The PDK used here is ASAP7 with modified .lib files: the timing, capacitance and power values were changed, while the .lef, .gds and wire RC files are unchanged. All results below are for the modified .lib, and differ from what the original PDK gives.

--- config.mk ---
export PLATFORM = asap7
export DESIGN_NAME = mem_arbiter_flat
export DESIGN_NICKNAME = d
export VERILOG_FILES = /design/src/rtl/mem_arbiter_if.sv /design/src/rtl/mem_arbiter.sv /design/src/flat_wrapper.sv
export SDC_FILE = /design/constraint.sdc
export NUM_CORES = 1
export LEC_CHECK = 0
export BUFFER_PORTS_ARGS = -buffer_cell BUFx4_ASAP7_75t_R
export CAP_MARGIN = 5
export CORE_MARGIN = 1.5
export CORE_UTILIZATION = 30
export CORNER = WC
export CTS_CLUSTER_DIAMETER = 20
export DETAILED_ROUTE_END_ITERATION = 10
export GPL_TIMING_DRIVEN = 1
export PLACE_DENSITY = 0.54
export RECOVER_POWER = 25
export SLEW_MARGIN = 20
export SYNTH_ARGS = -nofsm -noshare
export SYNTH_HDL_FRONTEND = slang
export SYNTH_SLANG_ARGS = --single-unit
export WC_NLDM_LIB_FILES = /design/modified/asap7sc7p5t_AO_RVT_SS_nldm_211120.lib /design/modified/asap7sc7p5t_INVBUF_RVT_SS_nldm_220122.lib /design/modified/asap7sc7p5t_OA_RVT_SS_nldm_211120.lib /design/modified/asap7sc7p5t_SIMPLE_RVT_SS_nldm_211120.lib /design/modified/asap7sc7p5t_SEQ_RVT_SS_nldm_220123.lib
--- constraint.sdc ---
# times in ps, capacitances in fF
create_clock -name clk -period 1080 [get_ports clk]
set_input_delay 108 -clock clk [delete_from_list [all_inputs] [get_ports clk]]
set_output_delay 108 -clock clk [all_outputs]
set_load 2 [all_outputs]
--- src/rtl/mem_arbiter_if.sv ---
// Shared-memory arbiter bundle: I/D requester handshakes plus the memory port.
// slave modport is the arbiter view; master is the requester/memory environment view.
interface mem_arbiter_if #(
  parameter int unsigned ADDR_W = 14,
  parameter int unsigned LINE_W = 64
);
  logic              i_req;
  logic [ADDR_W-1:0] i_addr;
  logic              i_done;
  logic              d_req;
  logic              d_we;
  logic [ADDR_W-1:0] d_addr;
  logic [LINE_W-1:0] d_wdata;
  logic              d_done;
  logic [LINE_W-1:0] rdata;
  logic              i_gnt;
  logic              d_gnt;
  logic              mem_re;
  logic              mem_we;
  logic [ADDR_W-1:0] mem_addr;
  logic [LINE_W-1:0] mem_wdata;
  logic [LINE_W-1:0] mem_rdata;

  modport slave (
    input  i_req, i_addr, d_req, d_we, d_addr, d_wdata, mem_rdata,
    output i_done, d_done, rdata, i_gnt, d_gnt, mem_re, mem_we, mem_addr, mem_wdata
  );

  modport master (
    output i_req, i_addr, d_req, d_we, d_addr, d_wdata, mem_rdata,
    input  i_done, d_done, rdata, i_gnt, d_gnt, mem_re, mem_we, mem_addr, mem_wdata
  );
endinterface

--- src/rtl/mem_arbiter.sv ---
// mem_arbiter: serialises I-fill and D-fill/writeback onto one fixed-latency memory port.
// Define MEM_ARB_FAIR_EN for alternating tie-break (last_i); otherwise D wins every tie.
module mem_arbiter #(
  parameter int unsigned MEM_LATENCY = 4,
  parameter int unsigned ADDR_W      = 14,
  parameter int unsigned LINE_W      = 64
) (
  input  logic         clk,
  input  logic         rst,
  mem_arbiter_if.slave bus
);
  localparam int unsigned      CNT_W    = $clog2(MEM_LATENCY + 1);
  localparam logic [CNT_W-1:0] CNT_LOAD = CNT_W'(MEM_LATENCY);
  localparam logic [CNT_W-1:0] CNT_LAST = CNT_W'(1);

  typedef enum logic [1:0] {IDLE, BUSY, RESP} state_e;

  state_e            state_q, state_d;
  logic [CNT_W-1:0]  cnt_q, cnt_d;
  logic              i_gnt_q, i_gnt_d, d_gnt_q, d_gnt_d;
  logic              mem_re_q, mem_re_d, mem_we_q, mem_we_d;
  logic              i_done_q, i_done_d, d_done_q, d_done_d;
  logic [ADDR_W-1:0] addr_q, addr_d;
  logic [LINE_W-1:0] wdata_q, wdata_d, rdata_q, rdata_d;
  logic              tie_to_d, pick_d, pick_we;

`ifdef MEM_ARB_FAIR_EN
  logic last_i_q, last_i_d;
  assign tie_to_d = last_i_q;
`else
  assign tie_to_d = 1'b1;
`endif

  assign pick_d  = bus.d_req && (!bus.i_req || tie_to_d);
  assign pick_we = pick_d && bus.d_we;

  always_comb begin
    state_d  = state_q;
    cnt_d    = cnt_q;
    i_gnt_d  = i_gnt_q;
    d_gnt_d  = d_gnt_q;
    mem_re_d = mem_re_q;
    mem_we_d = mem_we_q;
    i_done_d = 1'b0;
    d_done_d = 1'b0;
    addr_d   = addr_q;
    wdata_d  = wdata_q;
    rdata_d  = rdata_q;
`ifdef MEM_ARB_FAIR_EN
    last_i_d = last_i_q;
`endif
    case (state_q)
      IDLE: begin
        if (bus.i_req || bus.d_req) begin
          state_d  = BUSY;
          cnt_d    = CNT_LOAD;
          i_gnt_d  = !pick_d;
          d_gnt_d  = pick_d;
          mem_re_d = !pick_we;
          mem_we_d = pick_we;
          addr_d   = pick_d ? bus.d_addr : bus.i_addr;
          wdata_d  = bus.d_wdata;
`ifdef MEM_ARB_FAIR_EN
          last_i_d = !pick_d;
`endif
        end
      end
      BUSY: begin
        cnt_d = cnt_q - CNT_LAST;
        // mem_we_q doubles as the latched direction while BUSY
        if (cnt_q == CNT_LAST) begin
          state_d  = RESP;
          mem_re_d = 1'b0;
          mem_we_d = 1'b0;
          i_done_d = i_gnt_q;
          d_done_d = d_gnt_q;
          if (!mem_we_q) rdata_d = bus.mem_rdata;
        end
      end
      RESP: begin
        state_d = IDLE;
        i_gnt_d = 1'b0;
        d_gnt_d = 1'b0;
      end
      default: state_d = IDLE;
    endcase
  end

  always_ff @(posedge clk) begin
    if (!rst) begin
      state_q  <= IDLE;
      cnt_q    <= '0;
      i_gnt_q  <= 1'b0;
      d_gnt_q  <= 1'b0;
      mem_re_q <= 1'b0;
      mem_we_q <= 1'b0;
      i_done_q <= 1'b0;
      d_done_q <= 1'b0;
      addr_q   <= '0;
      wdata_q  <= '0;
      rdata_q  <= '0;
`ifdef MEM_ARB_FAIR_EN
      last_i_q <= 1'b0;
`endif
    end else begin
      state_q  <= state_d;
      cnt_q    <= cnt_d;
      i_gnt_q  <= i_gnt_d;
      d_gnt_q  <= d_gnt_d;
      mem_re_q <= mem_re_d;
      mem_we_q <= mem_we_d;
      i_done_q <= i_done_d;
      d_done_q <= d_done_d;
      addr_q   <= addr_d;
      wdata_q  <= wdata_d;
      rdata_q  <= rdata_d;
`ifdef MEM_ARB_FAIR_EN
      last_i_q <= last_i_d;
`endif
    end
  end

  assign bus.i_done    = i_done_q;
  assign bus.d_done    = d_done_q;
  assign bus.i_gnt     = i_gnt_q;
  assign bus.d_gnt     = d_gnt_q;
  assign bus.mem_re    = mem_re_q;
  assign bus.mem_we    = mem_we_q;
  assign bus.mem_addr  = addr_q;
  assign bus.mem_wdata = wdata_q;
  assign bus.rdata     = rdata_q;
endmodule

--- src/flat_wrapper.sv ---
// flat-port wrapper written by rule: the top's interface ports become plain ports
module mem_arbiter_flat 
#(
  parameter int unsigned MEM_LATENCY = 4,
  parameter int unsigned ADDR_W      = 14,
  parameter int unsigned LINE_W      = 64
)
  (clk, rst, bus_i_req, bus_i_addr, bus_d_req, bus_d_we, bus_d_addr, bus_d_wdata, bus_mem_rdata, bus_i_done, bus_d_done, bus_rdata, bus_i_gnt, bus_d_gnt, bus_mem_re, bus_mem_we, bus_mem_addr, bus_mem_wdata);
  mem_arbiter_if #(.ADDR_W(ADDR_W), .LINE_W(LINE_W)) bus_i ();
  input  logic clk;
  input  logic rst;
  input wire logic [$bits(bus_i.i_req)-1:0] bus_i_req;
  input wire logic [$bits(bus_i.i_addr)-1:0] bus_i_addr;
  input wire logic [$bits(bus_i.d_req)-1:0] bus_d_req;
  input wire logic [$bits(bus_i.d_we)-1:0] bus_d_we;
  input wire logic [$bits(bus_i.d_addr)-1:0] bus_d_addr;
  input wire logic [$bits(bus_i.d_wdata)-1:0] bus_d_wdata;
  input wire logic [$bits(bus_i.mem_rdata)-1:0] bus_mem_rdata;
  output wire logic [$bits(bus_i.i_done)-1:0] bus_i_done;
  output wire logic [$bits(bus_i.d_done)-1:0] bus_d_done;
  output wire logic [$bits(bus_i.rdata)-1:0] bus_rdata;
  output wire logic [$bits(bus_i.i_gnt)-1:0] bus_i_gnt;
  output wire logic [$bits(bus_i.d_gnt)-1:0] bus_d_gnt;
  output wire logic [$bits(bus_i.mem_re)-1:0] bus_mem_re;
  output wire logic [$bits(bus_i.mem_we)-1:0] bus_mem_we;
  output wire logic [$bits(bus_i.mem_addr)-1:0] bus_mem_addr;
  output wire logic [$bits(bus_i.mem_wdata)-1:0] bus_mem_wdata;
  assign bus_i.i_req = bus_i_req;
  assign bus_i.i_addr = bus_i_addr;
  assign bus_i.d_req = bus_d_req;
  assign bus_i.d_we = bus_d_we;
  assign bus_i.d_addr = bus_d_addr;
  assign bus_i.d_wdata = bus_d_wdata;
  assign bus_i.mem_rdata = bus_mem_rdata;
  assign bus_i_done = bus_i.i_done;
  assign bus_d_done = bus_i.d_done;
  assign bus_rdata = bus_i.rdata;
  assign bus_i_gnt = bus_i.i_gnt;
  assign bus_d_gnt = bus_i.d_gnt;
  assign bus_mem_re = bus_i.mem_re;
  assign bus_mem_we = bus_i.mem_we;
  assign bus_mem_addr = bus_i.mem_addr;
  assign bus_mem_wdata = bus_i.mem_wdata;
  mem_arbiter #(.MEM_LATENCY(MEM_LATENCY), .ADDR_W(ADDR_W), .LINE_W(LINE_W)) u_core (.clk(clk), .rst(rst), .bus(bus_i));
endmodule
--- asap7_excerpts/config.mk ---
# Some lines of asap7/config.mk
# The design's config.mk overrides what is set with ?=.
export DONT_USE_CELLS          = *x1p*_ASAP7* *xp*_ASAP7*
export DONT_USE_CELLS          += SDF* ICG*
export IO_PLACER_H             ?= M4
export IO_PLACER_V             ?= M5
export MIN_ROUTING_LAYER       ?= M2
export MIN_CLK_ROUTING_LAYER   ?= M4
export MAX_ROUTING_LAYER       ?= M7
--- asap7_excerpts/tech.lef ---
# Some lines of asap7/lef/asap7_tech_1x_201209.lef
LAYER M1
  TYPE ROUTING ;
  DIRECTION VERTICAL ;
  PITCH 0.036 ;
  WIDTH 0.018 ;
END M1
LAYER M2
  TYPE ROUTING ;
  DIRECTION HORIZONTAL ;
  WIDTH 0.018 ;
  PITCH 0.045 0.036 ;
END M2
LAYER M3
  TYPE ROUTING ;
  DIRECTION VERTICAL ;
  PITCH 0.036 ;
  WIDTH 0.018 ;
END M3
LAYER M4
  TYPE ROUTING ;
  DIRECTION HORIZONTAL ;
  PITCH 0.048 ;
  WIDTH 0.024 ;
END M4
LAYER M5
  TYPE ROUTING ;
  DIRECTION VERTICAL ;
  PITCH 0.048 ;
  WIDTH 0.024 ;
END M5
LAYER M6
  TYPE ROUTING ;
  DIRECTION HORIZONTAL ;
  PITCH 0.064 ;
  WIDTH 0.032 ;
END M6
LAYER M7
  TYPE ROUTING ;
  DIRECTION VERTICAL ;
  PITCH 0.064 ;
  WIDTH 0.032 ;
  TYPE ROUTING ;
  DIRECTION VERTICAL ;
END M7
# Some lines of asap7/lef/asap7sc7p5t_28_R_1x_220121a.lef
SITE asap7sc7p5t
  CLASS CORE ;
  SIZE 0.054 BY 0.270 ;
END asap7sc7p5t
--- asap7_excerpts/setRC.tcl ---
# Some lines of asap7/setRC.tcl
# kohm/um and fF/um, for estimates until the routed wires are extracted.
set_layer_rc -layer M2 -resistance 4.62311E-02 -capacitance 1.84542E-01
set_layer_rc -layer M3 -resistance 3.63251E-02 -capacitance 1.53955E-01
set_layer_rc -layer M4 -resistance 2.03083E-02 -capacitance 1.89434E-01
set_layer_rc -layer M5 -resistance 1.93005E-02 -capacitance 1.71593E-01
set_layer_rc -layer M6 -resistance 1.18619E-02 -capacitance 1.76146E-01
set_layer_rc -layer M7 -resistance 1.25311E-02 -capacitance 1.47030E-01
set_wire_rc -signal -resistance 3.23151E-02 -capacitance 1.73323E-01
set_wire_rc -clock -resistance 5.13971E-02 -capacitance 1.44549E-01
--- asap7_excerpts/modified/cells.lib ---
/* modified .lib: these are not the original PDK's values */
/* Excerpt of the modified library that the flow read. Cells: for some kinds of gate, the type with
   the most total area after synthesis (run 1). Some cells of the worst setup path after layout (run
   1) are included. Some of that path's arcs have their delay table, with only the index points near
   the path's slews and loads. Where several tables fit an arc's edges, the slowest sets its delay;
   tables that set no delay on this path are left out. Further tables are examples, with their first
   few index points only. Units and nominal conditions, the same in each file, are given once. Other
   cells, attributes and tables are omitted. */
/* /design/modified/asap7sc7p5t_AO_RVT_SS_nldm_211120.lib (modified) */
library (asap7sc7p5t_AO_RVT_SS_nldm_211120) {
  delay_model : table_lookup;
  capacitive_load_unit (1,ff);
  leakage_power_unit : "1pW";
  time_unit : "1ps";
  voltage_unit : "1V";
  input_threshold_pct_fall : 50;
  input_threshold_pct_rise : 50;
  nom_voltage : 0.63;
  output_threshold_pct_fall : 50;
  output_threshold_pct_rise : 50;
  slew_lower_threshold_pct_fall : 10;
  slew_lower_threshold_pct_rise : 10;
  slew_upper_threshold_pct_fall : 90;
  slew_upper_threshold_pct_rise : 90;
  lu_table_template (delay_template_7x7_x1) {
    variable_1 : input_net_transition;
    variable_2 : total_output_net_capacitance;
  }
  cell (AO21x1_ASAP7_75t_R) {
    area : 0.08748;
    leakage_power () {
      value : 1228.59;
    }
    pin (Y) {
      direction : output;
      function : "(A1 * A2) + (B)";
      max_capacitance : 46.08;
      timing () {
        related_pin : "A1";
        timing_sense : positive_unate;
        timing_type : combinational;
        cell_rise (delay_template_7x7_x1) {
          index_1 ("5, 10");
          index_2 ("0.72, 1.44, 2.88");
          values ( \
            "31.8895, 38.6754, 51.1776", \
            "33.5214, 40.3113, 52.8117" \
          );
        }
      }
    }
    pin (A1) {
      direction : input;
      capacitance : 0.735744;
    }
    pin (A2) {
      direction : input;
      capacitance : 0.7554;
    }
    pin (B) {
      direction : input;
      capacitance : 0.756672;
    }
  }
}
/* /design/modified/asap7sc7p5t_INVBUF_RVT_SS_nldm_220122.lib (modified) */
library (asap7sc7p5t_INVBUF_RVT_SS_nldm_211120) {
  lu_table_template (delay_template_7x7_x1) {
    variable_1 : input_net_transition;
    variable_2 : total_output_net_capacitance;
  }
  cell (BUFx16f_ASAP7_75t_R) {
    area : 0.32076;
    pin (Y) {
      direction : output;
      function : "A";
      max_capacitance : 737.28;
      timing () {
        related_pin : "A";
        timing_sense : positive_unate;
        timing_type : combinational;
        cell_fall (delay_template_7x7_x1) {
          index_1 ("40, 80");
          index_2 ("23.04, 46.08");
          values ( \
            "71.2059, 83.8906", \
            "89.0872, 102.064" \
          );
        }
      }
    }
    pin (A) {
      direction : input;
      capacitance : 2.32853;
    }
  }
  cell (BUFx24_ASAP7_75t_R) {
    area : 0.4374;
    pin (Y) {
      direction : output;
      function : "A";
      max_capacitance : 1474.56;
      timing () {
        related_pin : "A";
        timing_sense : positive_unate;
        timing_type : combinational;
        cell_fall (delay_template_7x7_x1) {
          index_1 ("20, 40");
          index_2 ("23.04, 46.08");
          values ( \
            "68.4673, 79.3884", \
            "79.8573, 90.7821" \
          );
        }
      }
    }
    pin (A) {
      direction : input;
      capacitance : 2.33865;
    }
  }
  cell (BUFx2_ASAP7_75t_R) {
    area : 0.0729;
    leakage_power () {
      value : 1112.68;
    }
    pin (Y) {
      direction : output;
      function : "A";
      max_capacitance : 92.16;
    }
    pin (A) {
      direction : input;
      capacitance : 0.541955;
    }
  }
  cell (INVx1_ASAP7_75t_R) {
    area : 0.04374;
    leakage_power () {
      value : 629.371;
    }
    pin (Y) {
      direction : output;
      function : "!A";
      max_capacitance : 46.08;
      timing () {
        related_pin : "A";
        timing_sense : negative_unate;
        timing_type : combinational;
        cell_fall (delay_template_7x7_x1) {
          index_1 ("160, 320");
          index_2 ("1.44, 2.88");
          values ( \
            "66.2434, 90.7395", \
            "89.8448, 124.263" \
          );
        }
      }
    }
    pin (A) {
      direction : input;
      capacitance : 0.688732;
    }
  }
}
/* /design/modified/asap7sc7p5t_OA_RVT_SS_nldm_211120.lib (modified) */
library (asap7sc7p5t_OA_RVT_SS_nldm_211120) {
  lu_table_template (delay_template_7x7_x1) {
    variable_1 : input_net_transition;
    variable_2 : total_output_net_capacitance;
  }
  power_lut_template (power_template_7x7_x1) {
    variable_1 : input_transition_time;
    variable_2 : total_output_net_capacitance;
  }
  cell (OA211x2_ASAP7_75t_R) {
    area : 0.11664;
    leakage_power () {
      value : 1616.2;
    }
    pin (Y) {
      direction : output;
      function : "(A1 * B * C) + (A2 * B * C)";
      max_capacitance : 92.16;
      timing () {
        related_pin : "B";
        timing_sense : positive_unate;
        timing_type : combinational;
        when : "(A1 * !A2 * C)";
        cell_rise (delay_template_7x7_x1) {
          index_1 ("40, 80, 160");
          index_2 ("1.44, 2.88");
          values ( \
            "55.7785, 63.3135", \
            "66.0492, 73.6866", \
            "80.6328, 88.5665" \
          );
        }
      }
      internal_power () {
        related_pin : "C";
        when : "(!A1 * A2 * B)";
        rise_power (power_template_7x7_x1) {
          index_1 ("5, 10, 20");
          index_2 ("1.44, 2.88, 5.76");
          values ( \
            "0.122573, 0.125786, 0.130353", \
            "0.121997, 0.125219, 0.129828", \
            "0.120982, 0.12446, 0.129004" \
          );
        }
      }
    }
    pin (A1) {
      direction : input;
      capacitance : 0.470619;
    }
    pin (A2) {
      direction : input;
      capacitance : 0.500659;
    }
    pin (B) {
      direction : input;
      capacitance : 0.37954;
    }
    pin (C) {
      direction : input;
      capacitance : 0.390162;
    }
  }
}
/* /design/modified/asap7sc7p5t_SIMPLE_RVT_SS_nldm_211120.lib (modified) */
library (asap7sc7p5t_SIMPLE_RVT_SS_nldm_211120) {
  lu_table_template (delay_template_7x7_x1) {
    variable_1 : input_net_transition;
    variable_2 : total_output_net_capacitance;
  }
  power_lut_template (power_template_7x7_x1) {
    variable_1 : input_transition_time;
    variable_2 : total_output_net_capacitance;
  }
  cell (AND2x2_ASAP7_75t_R) {
    area : 0.08748;
    leakage_power () {
      value : 1806.77;
    }
    pin (Y) {
      direction : output;
      function : "(A * B)";
      max_capacitance : 92.16;
      timing () {
        related_pin : "A";
        timing_sense : positive_unate;
        timing_type : combinational;
        cell_rise (delay_template_7x7_x1) {
          index_1 ("5, 10, 20");
          index_2 ("1.44, 2.88, 5.76");
          values ( \
            "30.8814, 37.0735, 47.9796", \
            "32.4376, 38.6267, 49.5404", \
            "35.2965, 41.4662, 52.3766" \
          );
        }
      }
    }
    pin (A) {
      direction : input;
      capacitance : 0.501196;
    }
    pin (B) {
      direction : input;
      capacitance : 0.549235;
    }
  }
  cell (NAND2x1_ASAP7_75t_R) {
    area : 0.08748;
    leakage_power () {
      value : 1040.3;
    }
    pin (Y) {
      direction : output;
      function : "(!A) + (!B)";
      max_capacitance : 46.08;
      timing () {
        related_pin : "B";
        timing_sense : negative_unate;
        timing_type : combinational;
        cell_rise (delay_template_7x7_x1) {
          index_1 ("20, 40, 80");
          index_2 ("0.72, 1.44");
          values ( \
            "29.8316, 37.9435", \
            "39.2794, 49.9591", \
            "52.3143, 66.8307" \
          );
        }
      }
    }
    pin (A) {
      direction : input;
      capacitance : 1.25786;
    }
    pin (B) {
      direction : input;
      capacitance : 1.25724;
    }
  }
  cell (NOR2x1_ASAP7_75t_R) {
    area : 0.08748;
    leakage_power () {
      value : 676.265;
    }
    pin (Y) {
      direction : output;
      function : "(!A * !B)";
      max_capacitance : 46.08;
      timing () {
        related_pin : "A";
        timing_sense : negative_unate;
        timing_type : combinational;
        cell_rise (delay_template_7x7_x1) {
          index_1 ("5, 10, 20");
          index_2 ("0.72, 1.44");
          values ( \
            "23.2876, 31.0533", \
            "26.0133, 33.8365", \
            "30.7317, 38.6134" \
          );
        }
      }
    }
    pin (A) {
      direction : input;
      capacitance : 0.949607;
    }
    pin (B) {
      direction : input;
      capacitance : 0.965211;
    }
  }
  cell (OR2x2_ASAP7_75t_R) {
    area : 0.08748;
    leakage_power () {
      value : 1481.14;
    }
    pin (Y) {
      direction : output;
      function : "(A) + (B)";
      max_capacitance : 92.16;
      internal_power () {
        related_pin : "B";
        rise_power (power_template_7x7_x1) {
          index_1 ("5, 10, 20");
          index_2 ("1.44, 2.88");
          values ( \
            "0.0964627, 0.100901", \
            "0.0952004, 0.0994021", \
            "0.0921402, 0.0959991" \
          );
        }
      }
    }
    pin (A) {
      direction : input;
      capacitance : 0.69536;
    }
    pin (B) {
      direction : input;
      capacitance : 0.715627;
    }
  }
  cell (OR5x1_ASAP7_75t_R) {
    area : 0.11664;
    pin (Y) {
      direction : output;
      function : "(A) + (B) + (C) + (D) + (E)";
      max_capacitance : 46.08;
      timing () {
        related_pin : "B";
        timing_sense : positive_unate;
        timing_type : combinational;
        cell_fall (delay_template_7x7_x1) {
          index_1 ("80, 160");
          index_2 ("0.72, 1.44, 2.88, 5.76");
          values ( \
            "121.215, 132.282, 149.789, 177.924", \
            "138.845, 150.269, 168.435, 197.519" \
          );
        }
      }
    }
    pin (A) {
      direction : input;
      capacitance : 0.710095;
    }
    pin (B) {
      direction : input;
      capacitance : 0.639066;
    }
    pin (C) {
      direction : input;
      capacitance : 0.636795;
    }
    pin (D) {
      direction : input;
      capacitance : 0.638677;
    }
    pin (E) {
      direction : input;
      capacitance : 0.693355;
    }
  }
}
/* /design/modified/asap7sc7p5t_SEQ_RVT_SS_nldm_220123.lib (modified) */
library (asap7sc7p5t_SEQ_RVT_SS_nldm_220123) {
  lu_table_template (delay_template_7x7) {
    variable_1 : input_net_transition;
    variable_2 : total_output_net_capacitance;
  }
  power_lut_template (passive_power_template_7x1) {
    variable_1 : input_transition_time;
  }
  cell (DFFHQNx1_ASAP7_75t_R) {
    area : 0.2916;
    leakage_power () {
      value : 1605.6;
    }
    pin (QN) {
      direction : output;
      function : "IQN";
      max_capacitance : 46.08;
      timing () {
        related_pin : "CLK";
        timing_sense : non_unate;
        timing_type : rising_edge;
        cell_rise (delay_template_7x7) {
          index_1 ("20, 40, 80");
          index_2 ("5.76, 11.52");
          values ( \
            "186.182, 247.352", \
            "197.12, 258.299", \
            "213.808, 274.972" \
          );
        }
      }
    }
    pin (CLK) {
      direction : input;
      capacitance : 0.598495;
      internal_power () {
        when : "(!D * !QN)";
        fall_power (passive_power_template_7x1) {
          index_1 ("5, 10, 20");
          values ( \
            "0.23919, 0.238075, 0.235904" \
          );
        }
      }
    }
    pin (D) {
      direction : input;
      capacitance : 0.703133;
    }
    ff (IQN,IQNN) {
      clocked_on : "CLK";
      next_state : "!D";
    }
  }
}
# results with the modified .lib
# The excerpt's cells in the synthesized netlist (run 1)
# synth_cells_by_type
cell_type	n	area_um2
DFFHQNx1	153	44.615
OA211x2	142	16.563
OR2x2	78	6.823
INVx1	153	6.692
NAND2x1	67	5.861
BUFx2	39	2.843
AO21x1	19	1.662
AND2x2	16	1.400
OR5x1	1	0.117
NOR2x1	1	0.087
types not in the excerpt (15)	38	4.345
all cells	707	91.008

# Worst setup path after layout (run 1), arc by arc
# With extracted wires. A load is pins plus wire; the timer also models wire resistance, so a delay can differ from the table's value at that load.
# layout_launch
path_kind	reg-to-reg
launch_clock_arrival_ps	206.4
# layout_arcs
cell_type	arc	edge_in_out	input_wire_delay_ps	input_transition_ps	fanout	load_fF	arc_delay_ps
DFFHQNx1	CLK -> QN	rise -> rise	0.0	46.4	10	8.02	223.5
INVx1	A -> Y	rise -> fall	0.4	212.8	3	2.58	95.9
OR5x1	B -> Y	fall -> fall	0.2	110.6	2	2.21	148.6
BUFx10	A -> Y	fall -> fall	0.3	69.9	2	3.05	78.3
BUFx24	A -> Y	fall -> fall	0.3	24.5	43	43.73	76.6
BUFx16f	A -> Y	fall -> fall	6.5	65.3	29	30.65	82.7
BUFx16f	A -> Y	fall -> fall	2.6	53.9	29	29.49	77.7
NAND2x1	B -> Y	fall -> rise	9.0	57.1	1	0.62	43.1
OA211x2	B -> Y	rise -> rise	0.0	59.5	1	0.87	57.8
# layout_capture
t_arrival_ps	1109.8
required_ps	1246.3
path_slack_ps	136.5

# results with the modified .lib
==> impl_results.html, run 1 <==
<table>
<tr><th>Metric</th><th>Value</th></tr>
<tr><th colspan="2">Power and ir drop</th></tr>
<tr><td>Combinational Power Share</td><td>a little under a third</td></tr>
<tr><td>Power per Cell Area</td><td>2080 nW/um2</td></tr>
<tr><td>Fraction of power spent switching nets</td><td>38.0%</td></tr>
<tr><td>Share of power burned in the clock network</td><td>between 40 and 50%</td></tr>
<tr><td>Net Sw Power</td><td>~120 uW</td></tr>
<tr><td>Pint</td><td>between 150 and 200 uW</td></tr>
<tr><td>Flop pwr share</td><td>about 27%</td></tr>
<tr><td>Leakage Power</td><td>around 1400 nW</td></tr>
<tr><td>Max VDD drop</td><td>between 800 and 900 uV</td></tr>
<tr><th colspan="2">Synthesis</th></tr>
<tr><td>Count of distinct cell types in the synthesized netlist</td><td>25</td></tr>
<tr><td>Most area-hungry cell type in the Yosys netlist</td><td>DFFHQNx1_ASAP7_75t_R</td></tr>
<tr><td>Nets in the synthesized netlist</td><td>just under 900</td></tr>
<tr><td>Mapped Cells</td><td>707</td></tr>
<tr><td>Post-synth design cell area</td><td>between 90 and 100 um2</td></tr>
<tr><td>Synthesized flop and latch total</td><td>around 150</td></tr>
<tr><td>Share of synthesized area occupied by flip-flops and latches</td><td>49.0%</td></tr>
<tr><td>Area fraction of the dominant cell type after synthesis</td><td>between 40% and 50%</td></tr>
<tr><td>Most area-consuming cells after synthesis</td><td>DFFHQNx1_ASAP7_75t_R 49%, OA211x2_ASAP7_75t_R 18%, OR2x2_ASAP7_75t_R 7.5%</td></tr>
<tr><td>Post-Syn Area per Cell</td><td>around 0.13 um2</td></tr>
<tr><td>Yosys warnings</td><td>1</td></tr>
<tr><th colspan="2">Min path</th></tr>
<tr><td>Cell depth of the worst hold path</td><td>3</td></tr>
<tr><td>Worst hold endpoint</td><td>u_core.bus.mem_wdata[34]</td></tr>
<tr><td>Worst hold-check path type</td><td>in2reg</td></tr>
<tr><td>Worst hold start</td><td>bus_d_wdata[34]</td></tr>
<tr><th colspan="2">GRT</th></tr>
<tr><td>Pin count of the biggest net entering global routing</td><td>slightly above 100</td></tr>
<tr><td>GRT Resource Usage Total</td><td>under 10%</td></tr>
<tr><td>Total congestion overflow after global routing</td><td>0</td></tr>
<tr><td>Wire length of the first global-routing pass</td><td>3.84 mm</td></tr>
<tr><td>Vias in the first global route</td><td>around 7.3k</td></tr>
<tr><th colspan="2">Route</th></tr>
<tr><td>Detailed-routing wirelength on M2</td><td>about 1.0 mm</td></tr>
<tr><td>Via density</td><td>a little under 6</td></tr>
<tr><td>M4 Routed Length</td><td>~270 um</td></tr>
<tr><td>Vias post-DR</td><td>approximately 8.1k</td></tr>
<tr><td># DRC</td><td>0</td></tr>
<tr><td>Post-DR wirelength/cell</td><td>1.94 um</td></tr>
<tr><td>Number of nets still failing antenna checks after routing</td><td>0</td></tr>
<tr><td>Initial DRC Count</td><td>~140</td></tr>
<tr><td>Total Routed Length</td><td>between 2 and 3 mm</td></tr>
<tr><td>M3 wire len</td><td>1.18 mm</td></tr>
<tr><td>Detailed-routing iteration count for the pre-antenna-repair pass</td><td>4</td></tr>
<tr><th colspan="2">Floorplan</th></tr>
<tr><td>DIE AREA</td><td>about 420 um2</td></tr>
<tr><td>Initial core utilization</td><td>between 30% and 40%</td></tr>
<tr><td>Placeable core region</td><td>300 um2</td></tr>
<tr><td>Number of top-level pins</td><td>309</td></tr>
<tr><td>Site row count</td><td>64</td></tr>
<tr><td>Chip width</td><td>~20 um</td></tr>
<tr><td>Height of the die</td><td>just over 20 um</td></tr>
<tr><th colspan="2">Timing</th></tr>
<tr><td>Peak clock frequency supported by timing</td><td>~1.1 GHz</td></tr>
<tr><td>Setup-failing EPs final</td><td>0</td></tr>
<tr><td>Worst max-slew margin expressed relative to the limit</td><td>28.8%</td></tr>
<tr><td>Final setup TNS</td><td>0 ps</td></tr>
<tr><td>Final Critical Period</td><td>roughly 940 ps</td></tr>
<tr><td>Pins Over Slew Limit</td><td>0</td></tr>
<tr><td>Number of endpoints with negative hold slack in the final report</td><td>0</td></tr>
<tr><td>Setup repair after global routing missed its margin</td><td>no</td></tr>
<tr><td>Clock Skew</td><td>15.9 ps</td></tr>
<tr><td>Measured slew at the worst slew-check pin</td><td>roughly 230 ps</td></tr>
<tr><td>Final period utilization</td><td>87.4%</td></tr>
<tr><th colspan="2">Clocking</th></tr>
<tr><td>Skew-Pair Late Insertion Delay</td><td>just over 200 ps</td></tr>
<tr><td># H-tree levels</td><td>4</td></tr>
<tr><td>Clock-pin slew on the worst setup and hold paths</td><td>roughly 46 ps</td></tr>
<tr><td>Root cell of the clock tree</td><td>BUFx4_ASAP7_75t_R</td></tr>
<tr><td>Setup bufs post-CTS</td><td>0</td></tr>
<tr><td>Number of clock sinks seen by CTS</td><td>153</td></tr>
<tr><td>Clock tree from TritonCTS</td><td>built</td></tr>
<tr><td>Number of buffers on the longest clock path</td><td>2</td></tr>
<tr><td>Number of clock buffers inserted by TritonCTS</td><td>17</td></tr>
<tr><th colspan="2">Worst setup path</th></tr>
<tr><td>Biggest cell delay along the critical path</td><td>roughly 220 ps</td></tr>
<tr><td>Worst setup EP type</td><td>register</td></tr>
<tr><td>Critical path buffers and inverters</td><td>5</td></tr>
<tr><td>Slowest-stage cell, CP</td><td>DFFHQNx1_ASAP7_75t_R</td></tr>
<tr><td>Required time at the endpoint of the critical path</td><td>between 1000 and 1500 ps</td></tr>
<tr><td>Kind of cell with the highest combined delay on the critical path</td><td>buffers and inverters</td></tr>
<tr><td>Reg2Reg Launch Point</td><td>u_core.state_q[1]</td></tr>
<tr><td>Setup slack of the most critical reg-to-reg path</td><td>between 100 and 150 ps</td></tr>
<tr><td>R2R Path End</td><td>u_core.bus.rdata[18]</td></tr>
<tr><td>Arrival time of the worst setup path</td><td>between 1000 and 1500 ps</td></tr>
<tr><td>Maximum net fanout on the critical path</td><td>between 40 and 50</td></tr>
<tr><td>Crit path top cell by count</td><td>BUFx16f_ASAP7_75t_R</td></tr>
<tr><td>Count of cells along the worst register-to-register path</td><td>8</td></tr>
<tr><td>Critical Path Stages</td><td>8</td></tr>
<tr><td>Critical path launch point type</td><td>register</td></tr>
<tr><td>Worst Path Class, Setup</td><td>reg2reg</td></tr>
<tr><td>Worst path cell trace</td><td>INVx1 -&gt; OR5x1 -&gt; BUFx10 -&gt; BUFx24 -&gt; BUFx16f -&gt; BUFx16f -&gt; NAND2x1 -&gt; OA211x2</td></tr>
<tr><th colspan="2">Finish</th></tr>
<tr><td>Total of fill cells in the finished design</td><td>approximately 1.4k</td></tr>
<tr><td>Area of all placed cells without fillers</td><td>approximately 150 um2</td></tr>
<tr><td>Area of the multi-input gates</td><td>roughly 35 um2</td></tr>
<tr><td>Growth of design area from synthesis to finish</td><td>64.4%</td></tr>
<tr><td>NumNets Final</td><td>roughly 1.4k</td></tr>
<tr><td>Combined flip-flop and latch cell area</td><td>~45 um2</td></tr>
<tr><td>Antenna diodes</td><td>0</td></tr>
<tr><td>Share of cells above drive strength 1</td><td>roughly 67%</td></tr>
<tr><th colspan="2">Placement</th></tr>
<tr><td>Final estimated routing congestion in global placement</td><td>roughly 0.54</td></tr>
<tr><td>Half-perimeter wire length after detailed placement</td><td>between 1.5 and 2 mm</td></tr>
<tr><td>Count of input and output buffers</td><td>approximately 310</td></tr>
<tr><td>Placed Instance Area</td><td>122 um2</td></tr>
<tr><th colspan="2">Job</th></tr>
<tr><td>Number of violations of the max-capacitance limit</td><td>0</td></tr>
<tr><th colspan="2">Outcome</th></tr>
<tr><td>Result of the run</td><td>complete, no violations</td></tr>
</table>
-- layer usage --
layer  track usage, %  part of all wire (%)  up-vias
M4               3.75                   9.9      193
M5               3.32                   7.9        0
M1                  -                     -     3356
M6                  0                     0        0
M7                  0                     0        -
M2               15.9                    38     4041
M3               13.3                    44      499
-- worst reg2reg max path, stage by stage (launching register included) --
cell                  delay, ps
DFFHQNx1_ASAP7_75t_R        224
INVx1_ASAP7_75t_R            96
OR5x1_ASAP7_75t_R           149
BUFx10_ASAP7_75t_R           79
BUFx24_ASAP7_75t_R           77
BUFx16f_ASAP7_75t_R          89
BUFx16f_ASAP7_75t_R          80
NAND2x1_ASAP7_75t_R          52
OA211x2_ASAP7_75t_R          58
-- repair_timing --
action	in CTS	in global routing
endpoints found under the setup margin	0	0
gates resized for setup	0	0
hold buffers	133	132
hold endpoints to repair	134	132
-- cells by family (layout without fill, tap and decap cells) --
logic type             count (synthesis)  after routing  share of synthesized area, %
AND/OR/NAND/NOR                      176            176                          17.0
buffers and inverters                207            768                          12.5
AO/OA/AOI/OAI                        171            171                          21.5
flip-flops                           153            153                          49.0
-- synth_stat cells (all sizes together) --
cell type,n
AO21,19
AND3,7
OA211,142
INV,155
AND4,1
OA21,2
OAI21,2
NOR2,1
DFFHQN,153
BUF,52
OR3,4
AOI21,3
OR2,78
AO31,1
OAI22,1
AO22,1
AND2,16
NAND2,67
AND5,1
OR5,1
-- cell type report --
cell class,instances,area share (%)
Tap cell,128,2.49
Multi-Input combinational cell,347,23.4
Clock inverter,9,0.955
Inverter,155,4.54
Timing Repair Buffer,581,35.2
Clock buffer,23,3.60
Sequential cell,153,29.8
-- how the worst max path moves through the flow --
stage / endpoint / slack, ps / start
3_5_place_dp: u_core.cnt_q[2] / 316 / u_core.state_q[0]
2_1_floorplan: u_core.bus.rdata[10] / 445 / u_core.cnt_q[1]
3_3_place_gp: u_core.bus.rdata[11] / 320 / u_core.state_q[1]
4_1_cts: u_core.cnt_q[2] / 297 / u_core.state_q[0]
5_1_grt: u_core.bus.rdata[18] / 103 / u_core.state_q[1]
6_report: u_core.bus.rdata[18] / 137 / u_core.state_q[1]
-- power by group through the flow --
stage | clock network [mW] | logic [mW] | registers (mW)
after floorplan | 0 | 0.0532 | 0.0875
after global placement | 0 | 0.0824 | 0.0883
after detailed placement | 0 | 0.0825 | 0.0882
after CTS | 0.135 | 0.0885 | 0.0853
after global routing | 0.139 | 0.0986 | 0.0859
final | 0.133 | 0.0932 | 0.0852
-- sequential cells by signal, indices dropped and copies added, names as in the netlist --
name                  flops
u_core.bus.i_gnt          1
u_core.bus.mem_re         1
u_core.bus.d_gnt          1
u_core.bus.mem_addr      14
u_core.bus.i_done         1
u_core.state_q            2
u_core.bus.mem_we         1
u_core.cnt_q              3
u_core.bus.mem_wdata     64
u_core.bus.d_done         1
u_core.bus.rdata         64
-- stage by stage --
step / utilization, % / hold WS (ps) / setup slack, ps / instances / total power [mW]
after global routing: 49.8 / -0.0612 / 103 / 1396 / 0.324
after floorplan: - / 140 / 445 / 707 / 0.141
final: 49.8 / 13.7 / 137 / 1396 / 0.311
after CTS: 46.2 / 0.107 / 297 / 1261 / 0.309
after global placement: 40.7 / 153 / 320 / 1096 / 0.171
after detailed placement: 40.7 / 155 / 316 / 1096 / 0.171
-- layout by cell type (no fill, tap or decap), types with 3 or more instances in the layout --
master and n:
INVx6_ASAP7_75t_R 3, BUFx2_ASAP7_75t_R 265, INVx5_ASAP7_75t_R 3, BUFx4_ASAP7_75t_R 308, INVx1_ASAP7_75t_R 154, AND3x1_ASAP7_75t_R 7
OA211x2_ASAP7_75t_R 142, DFFHQNx1_ASAP7_75t_R 153, BUFx10_ASAP7_75t_R 18, BUFx6f_ASAP7_75t_R 4, AND2x2_ASAP7_75t_R 16, OR3x1_ASAP7_75t_R 4
NAND2x1_ASAP7_75t_R 67, AOI21x1_ASAP7_75t_R 3, OR2x2_ASAP7_75t_R 78, AO21x1_ASAP7_75t_R 19, BUFx24_ASAP7_75t_R 5
No activity file was read; power rests on OpenSTA's default activity.
==> run 2: changes to the inputs <==
--- a/config.mk
+++ b/config.mk
@@ -7,13 +7,15 @@
 export LEC_CHECK = 0
 export BUFFER_PORTS_ARGS = -buffer_cell BUFx4_ASAP7_75t_R
 export CAP_MARGIN = 5
+export CELL_PAD_IN_SITES_DETAIL_PLACEMENT = 0
+export CELL_PAD_IN_SITES_GLOBAL_PLACEMENT = 1
 export CORE_MARGIN = 1.5
 export CORE_UTILIZATION = 30
 export CORNER = WC
 export CTS_CLUSTER_DIAMETER = 20
 export DETAILED_ROUTE_END_ITERATION = 10
 export GPL_TIMING_DRIVEN = 1
-export PLACE_DENSITY = 0.54
+export PLACE_DENSITY = 0.68
 export RECOVER_POWER = 25
 export SLEW_MARGIN = 20
 export SYNTH_ARGS = -nofsm -noshare
# results with the modified .lib
==> impl_results.html, run 2 (synthesis gave the netlist of run 1 again) <==
<table>
<tr><th>Metric</th><th>Value</th></tr>
<tr><th colspan="2">Outcome</th></tr>
<tr><td>Result of the run</td><td>complete, no violations (unchanged)</td></tr>
<tr><th colspan="2">Worst setup path</th></tr>
<tr><td>Worst Path Class, Setup</td><td>reg2reg (unchanged)</td></tr>
<tr><td>Worst path cell trace</td><td>INVx1 -&gt; OR5x1 -&gt; BUFx24 -&gt; BUFx24 -&gt; NAND2x1 -&gt; OA211x2 (was INVx1 -&gt; OR5x1 -&gt; BUFx10 -&gt; BUFx24 -&gt; BUFx16f -&gt; BUFx16f -&gt; NAND2x1 -&gt; OA211x2)</td></tr>
<tr><td>Critical path launch point type</td><td>register (unchanged)</td></tr>
<tr><td>Kind of cell with the highest combined delay on the critical path</td><td>buffers and inverters (unchanged)</td></tr>
<tr><td>Maximum net fanout on the critical path</td><td>72 (was 43)</td></tr>
<tr><td>Worst setup EP type</td><td>register (unchanged)</td></tr>
<tr><td>Crit path top cell by count</td><td>BUFx24_ASAP7_75t_R (was BUFx16f_ASAP7_75t_R)</td></tr>
<tr><td>Biggest cell delay along the critical path</td><td>220 ps (was 224 ps)</td></tr>
<tr><td>Critical path buffers and inverters</td><td>3 (was 5)</td></tr>
<tr><td>Required time at the endpoint of the critical path</td><td>1246 ps (about the same)</td></tr>
<tr><td>Slowest-stage cell, CP</td><td>DFFHQNx1_ASAP7_75t_R (unchanged)</td></tr>
<tr><td>Arrival time of the worst setup path</td><td>1084 ps (was 1110 ps)</td></tr>
<tr><th colspan="2">Floorplan</th></tr>
<tr><td>Site row count</td><td>64 (unchanged)</td></tr>
<tr><td>Chip width</td><td>20.4 um (unchanged)</td></tr>
<tr><td>Placeable core region</td><td>300 um2 (unchanged)</td></tr>
<tr><td>Height of the die</td><td>20.4 um (unchanged)</td></tr>
<tr><td>Number of top-level pins</td><td>309 (unchanged)</td></tr>
<tr><td>DIE AREA</td><td>417 um2 (unchanged)</td></tr>
<tr><td>Initial core utilization</td><td>30.3% (unchanged)</td></tr>
<tr><th colspan="2">Finish</th></tr>
<tr><td>Share of cells above drive strength 1</td><td>66.8% (was 67.3%)</td></tr>
<tr><td>Most used cells in the layout excluding fill and tap cells</td><td>308 x BUFx4_ASAP7_75t_R, 248 x BUFx2_ASAP7_75t_R, 154 x INVx1_ASAP7_75t_R, 153 x DFFHQNx1_ASAP7_75t_R, 142 x OA211x2_ASAP7_75t_R (was 308 x BUFx4_ASAP7_75t_R, 265 x BUFx2_ASAP7_75t_R, 154 x INVx1_ASAP7_75t_R, 153 x DFFHQNx1_ASAP7_75t_R, 142 x OA211x2_ASAP7_75t_R)</td></tr>
<tr><td>Total of fill cells in the finished design</td><td>1490 (was 1433)</td></tr>
<tr><td>Most frequent standard cell in the layout excluding fill and tap cells</td><td>BUFx4_ASAP7_75t_R (unchanged)</td></tr>
<tr><td>Final core utilization</td><td>49.2% (was 49.8%)</td></tr>
<tr><td>Antenna diodes</td><td>0 (unchanged)</td></tr>
<tr><td>Area of all placed cells without fillers</td><td>148 um2 (was 150 um2)</td></tr>
<tr><td>NumNets Final</td><td>1398 (was 1416)</td></tr>
<tr><td>Growth of design area from synthesis to finish</td><td>62.4% (was 64.4%)</td></tr>
<tr><th colspan="2">Clocking</th></tr>
<tr><td>Number of clock buffers inserted by TritonCTS</td><td>17 (unchanged)</td></tr>
<tr><td>Root cell of the clock tree</td><td>BUFx4_ASAP7_75t_R (unchanged)</td></tr>
<tr><td>Skew-Pair Late Insertion Delay</td><td>206 ps (about the same)</td></tr>
<tr><td>Number of buffers on the longest clock path</td><td>2 (unchanged)</td></tr>
<tr><td>Number of buffers inserted for hold repair after clock tree synthesis</td><td>162 (was 133)</td></tr>
<tr><td>Setup bufs post-CTS</td><td>0 (unchanged)</td></tr>
<tr><td>Number of clock sinks seen by CTS</td><td>153 (unchanged)</td></tr>
<tr><td># H-tree levels</td><td>4 (unchanged)</td></tr>
<tr><td>Clock-pin slew on the worst setup and hold paths</td><td>44 ps (was 46 ps)</td></tr>
<tr><td>Clock tree from TritonCTS</td><td>built (unchanged)</td></tr>
<tr><td>Total of cells resized after clock tree synthesis</td><td>0 (unchanged)</td></tr>
<tr><th colspan="2">Power and ir drop</th></tr>
<tr><td>Net Sw Power</td><td>114 uW (was 118 uW)</td></tr>
<tr><td>Share of power burned in the clock network</td><td>41.3% (was 42.6%)</td></tr>
<tr><td>Flop pwr share</td><td>28.1% (was 27.4%)</td></tr>
<tr><td>Leakage Power</td><td>1410 nW (was 1430 nW)</td></tr>
<tr><td>Power per Cell Area</td><td>2050 nW/um2 (was 2080 nW/um2)</td></tr>
<tr><td>Max VDD drop</td><td>930 uV (was 894 uV)</td></tr>
<tr><td>Fraction of power spent switching nets</td><td>37.6% (was 38.0%)</td></tr>
<tr><td>Pint</td><td>188 uW (was 191 uW)</td></tr>
<tr><td>Combinational Power Share</td><td>30.6% (was 30.0%)</td></tr>
<tr><th colspan="2">Timing</th></tr>
<tr><td>Pins Over Slew Limit</td><td>0 (unchanged)</td></tr>
<tr><td>Final period utilization</td><td>85.0% (was 87.4%)</td></tr>
<tr><td>Final Critical Period</td><td>918 ps (was 943 ps)</td></tr>
<tr><td>Setup-failing EPs final</td><td>0 (unchanged)</td></tr>
<tr><td>Worst max-slew margin expressed relative to the limit</td><td>27.8% (was 28.8%)</td></tr>
<tr><td>Setup repair after global routing missed its margin</td><td>no (unchanged)</td></tr>
<tr><td>Measured slew at the worst slew-check pin</td><td>231 ps (was 228 ps)</td></tr>
<tr><td>Number of endpoints with negative hold slack in the final report</td><td>0 (unchanged)</td></tr>
<tr><td>Clock Skew</td><td>15.7 ps (was 15.9 ps)</td></tr>
<tr><td>Final setup TNS</td><td>0 ps (unchanged)</td></tr>
<tr><td>Final worst-path setup slack</td><td>162 ps (was 137 ps)</td></tr>
<tr><td>Peak clock frequency supported by timing</td><td>1.09 GHz (was 1.06 GHz)</td></tr>
<tr><th colspan="2">GRT</th></tr>
<tr><td>Pin count of the biggest net entering global routing</td><td>128 (was 101)</td></tr>
<tr><td>Grt M2 use</td><td>15.7% (was 15.9%)</td></tr>
<tr><td>Global-route track usage on M4</td><td>3.47% (was 3.75%)</td></tr>
<tr><td>Total congestion overflow after global routing</td><td>0 (unchanged)</td></tr>
<tr><td>Vias in the first global route</td><td>7483 (was 7256)</td></tr>
<tr><td>Grt peak-use layer</td><td>M2 (unchanged)</td></tr>
<tr><td>Global Route M3 Usage</td><td>14.2% (was 13.3%)</td></tr>
<tr><td>Wire length of the first global-routing pass</td><td>3.92 mm (was 3.84 mm)</td></tr>
<tr><td>GRT Resource Usage Total</td><td>7.45% (was 7.35%)</td></tr>
<tr><th colspan="2">Job</th></tr>
<tr><td>Number of violations of the max-capacitance limit</td><td>0 (unchanged)</td></tr>
<tr><th colspan="2">Placement</th></tr>
<tr><td>Worst Setup Slack post-DPL</td><td>317 ps (was 316 ps)</td></tr>
<tr><td>Half-perimeter wire length after detailed placement</td><td>1.84 mm (was 1.85 mm)</td></tr>
<tr><td>Final estimated routing congestion in global placement</td><td>0.563 (was 0.541)</td></tr>
<tr><td>Placed Instance Area</td><td>123 um2 (was 122 um2)</td></tr>
<tr><td>Count of input and output buffers</td><td>308 (unchanged)</td></tr>
<tr><th colspan="2">Route</th></tr>
<tr><td>Post-DR wirelength/cell</td><td>1.93 um (was 1.94 um)</td></tr>
<tr><td>Vias post-DR</td><td>7917 (was 8089)</td></tr>
<tr><td>Initial DRC Count</td><td>132 (was 138)</td></tr>
<tr><td>Number of nets still failing antenna checks after routing</td><td>0 (unchanged)</td></tr>
<tr><td>Detailed-routing iteration count for the pre-antenna-repair pass</td><td>3 (was 4)</td></tr>
<tr><td>Total Routed Length</td><td>2.66 mm (was 2.70 mm)</td></tr>
<tr><td># DRC</td><td>0 (unchanged)</td></tr>
<tr><td>Via density</td><td>5.75 (was 5.79)</td></tr>
<tr><th colspan="2">Min path</th></tr>
<tr><td>Worst hold-check path type</td><td>in2reg (unchanged)</td></tr>
</table>
run 2: layout make-up:
type,instances,area [um2],share of cell area (%)
Multi-Input combinational cell,347,35.0,23.7
Clock buffer,24,5.18,3.50
Timing Repair Buffer,563,51.5,34.8
Tap cell,128,3.73,2.53
Clock inverter,8,0.991,0.671
Sequential cell,153,44.6,30.2
Inverter,155,6.79,4.60
run 2: final timing paths:
path                startpoint                        to  slack, ps  cells after the start
max          u_core.state_q[1]       u_core.bus.rdata[9]        162                      6
min            bus_d_wdata[43]  u_core.bus.mem_wdata[43]         15                      3
max reg2reg  u_core.state_q[1]       u_core.bus.rdata[9]        162                      6
min reg2reg   u_core.bus.i_gnt         u_core.bus.i_done        151                      2
run 2: worst reg2reg max path, stage delays in order, from the launching register on:
cell	delay, ps
DFFHQNx1_ASAP7_75t_R	220
INVx1_ASAP7_75t_R	96
OR5x1_ASAP7_75t_R	152
BUFx24_ASAP7_75t_R	104
BUFx24_ASAP7_75t_R	141
NAND2x1_ASAP7_75t_R	103
OA211x2_ASAP7_75t_R	61
run 2: metal layers:
layer  up-vias  wire length, um
M1        3320                -
M2        3955             1020
M3         445             1220
M4         197              227
M5           0              195
M6           0                0
M7           -                0
run 2: through the flow:
step | hold slack [ps] | instances | total power, mW
final | 14.6 | 1378 | 0.303
after detailed placement | 155 | 1096 | 0.171
after floorplan | 140 | 707 | 0.141
after global placement | 160 | 1096 | 0.171
after CTS | 0.0913 | 1290 | 0.303
after global routing | -0.202 | 1378 | 0.316
run 2: power groups by stage:
stage          registers, mW  logic [mW]  clock network (mW)
2_1_floorplan         0.0875      0.0532                   0
3_3_place_gp          0.0882      0.0825                   0
3_5_place_dp          0.0883      0.0824                   0
4_1_cts               0.0853      0.0896               0.128
5_1_grt               0.0859      0.0982               0.132
6_report              0.0852      0.0929               0.125
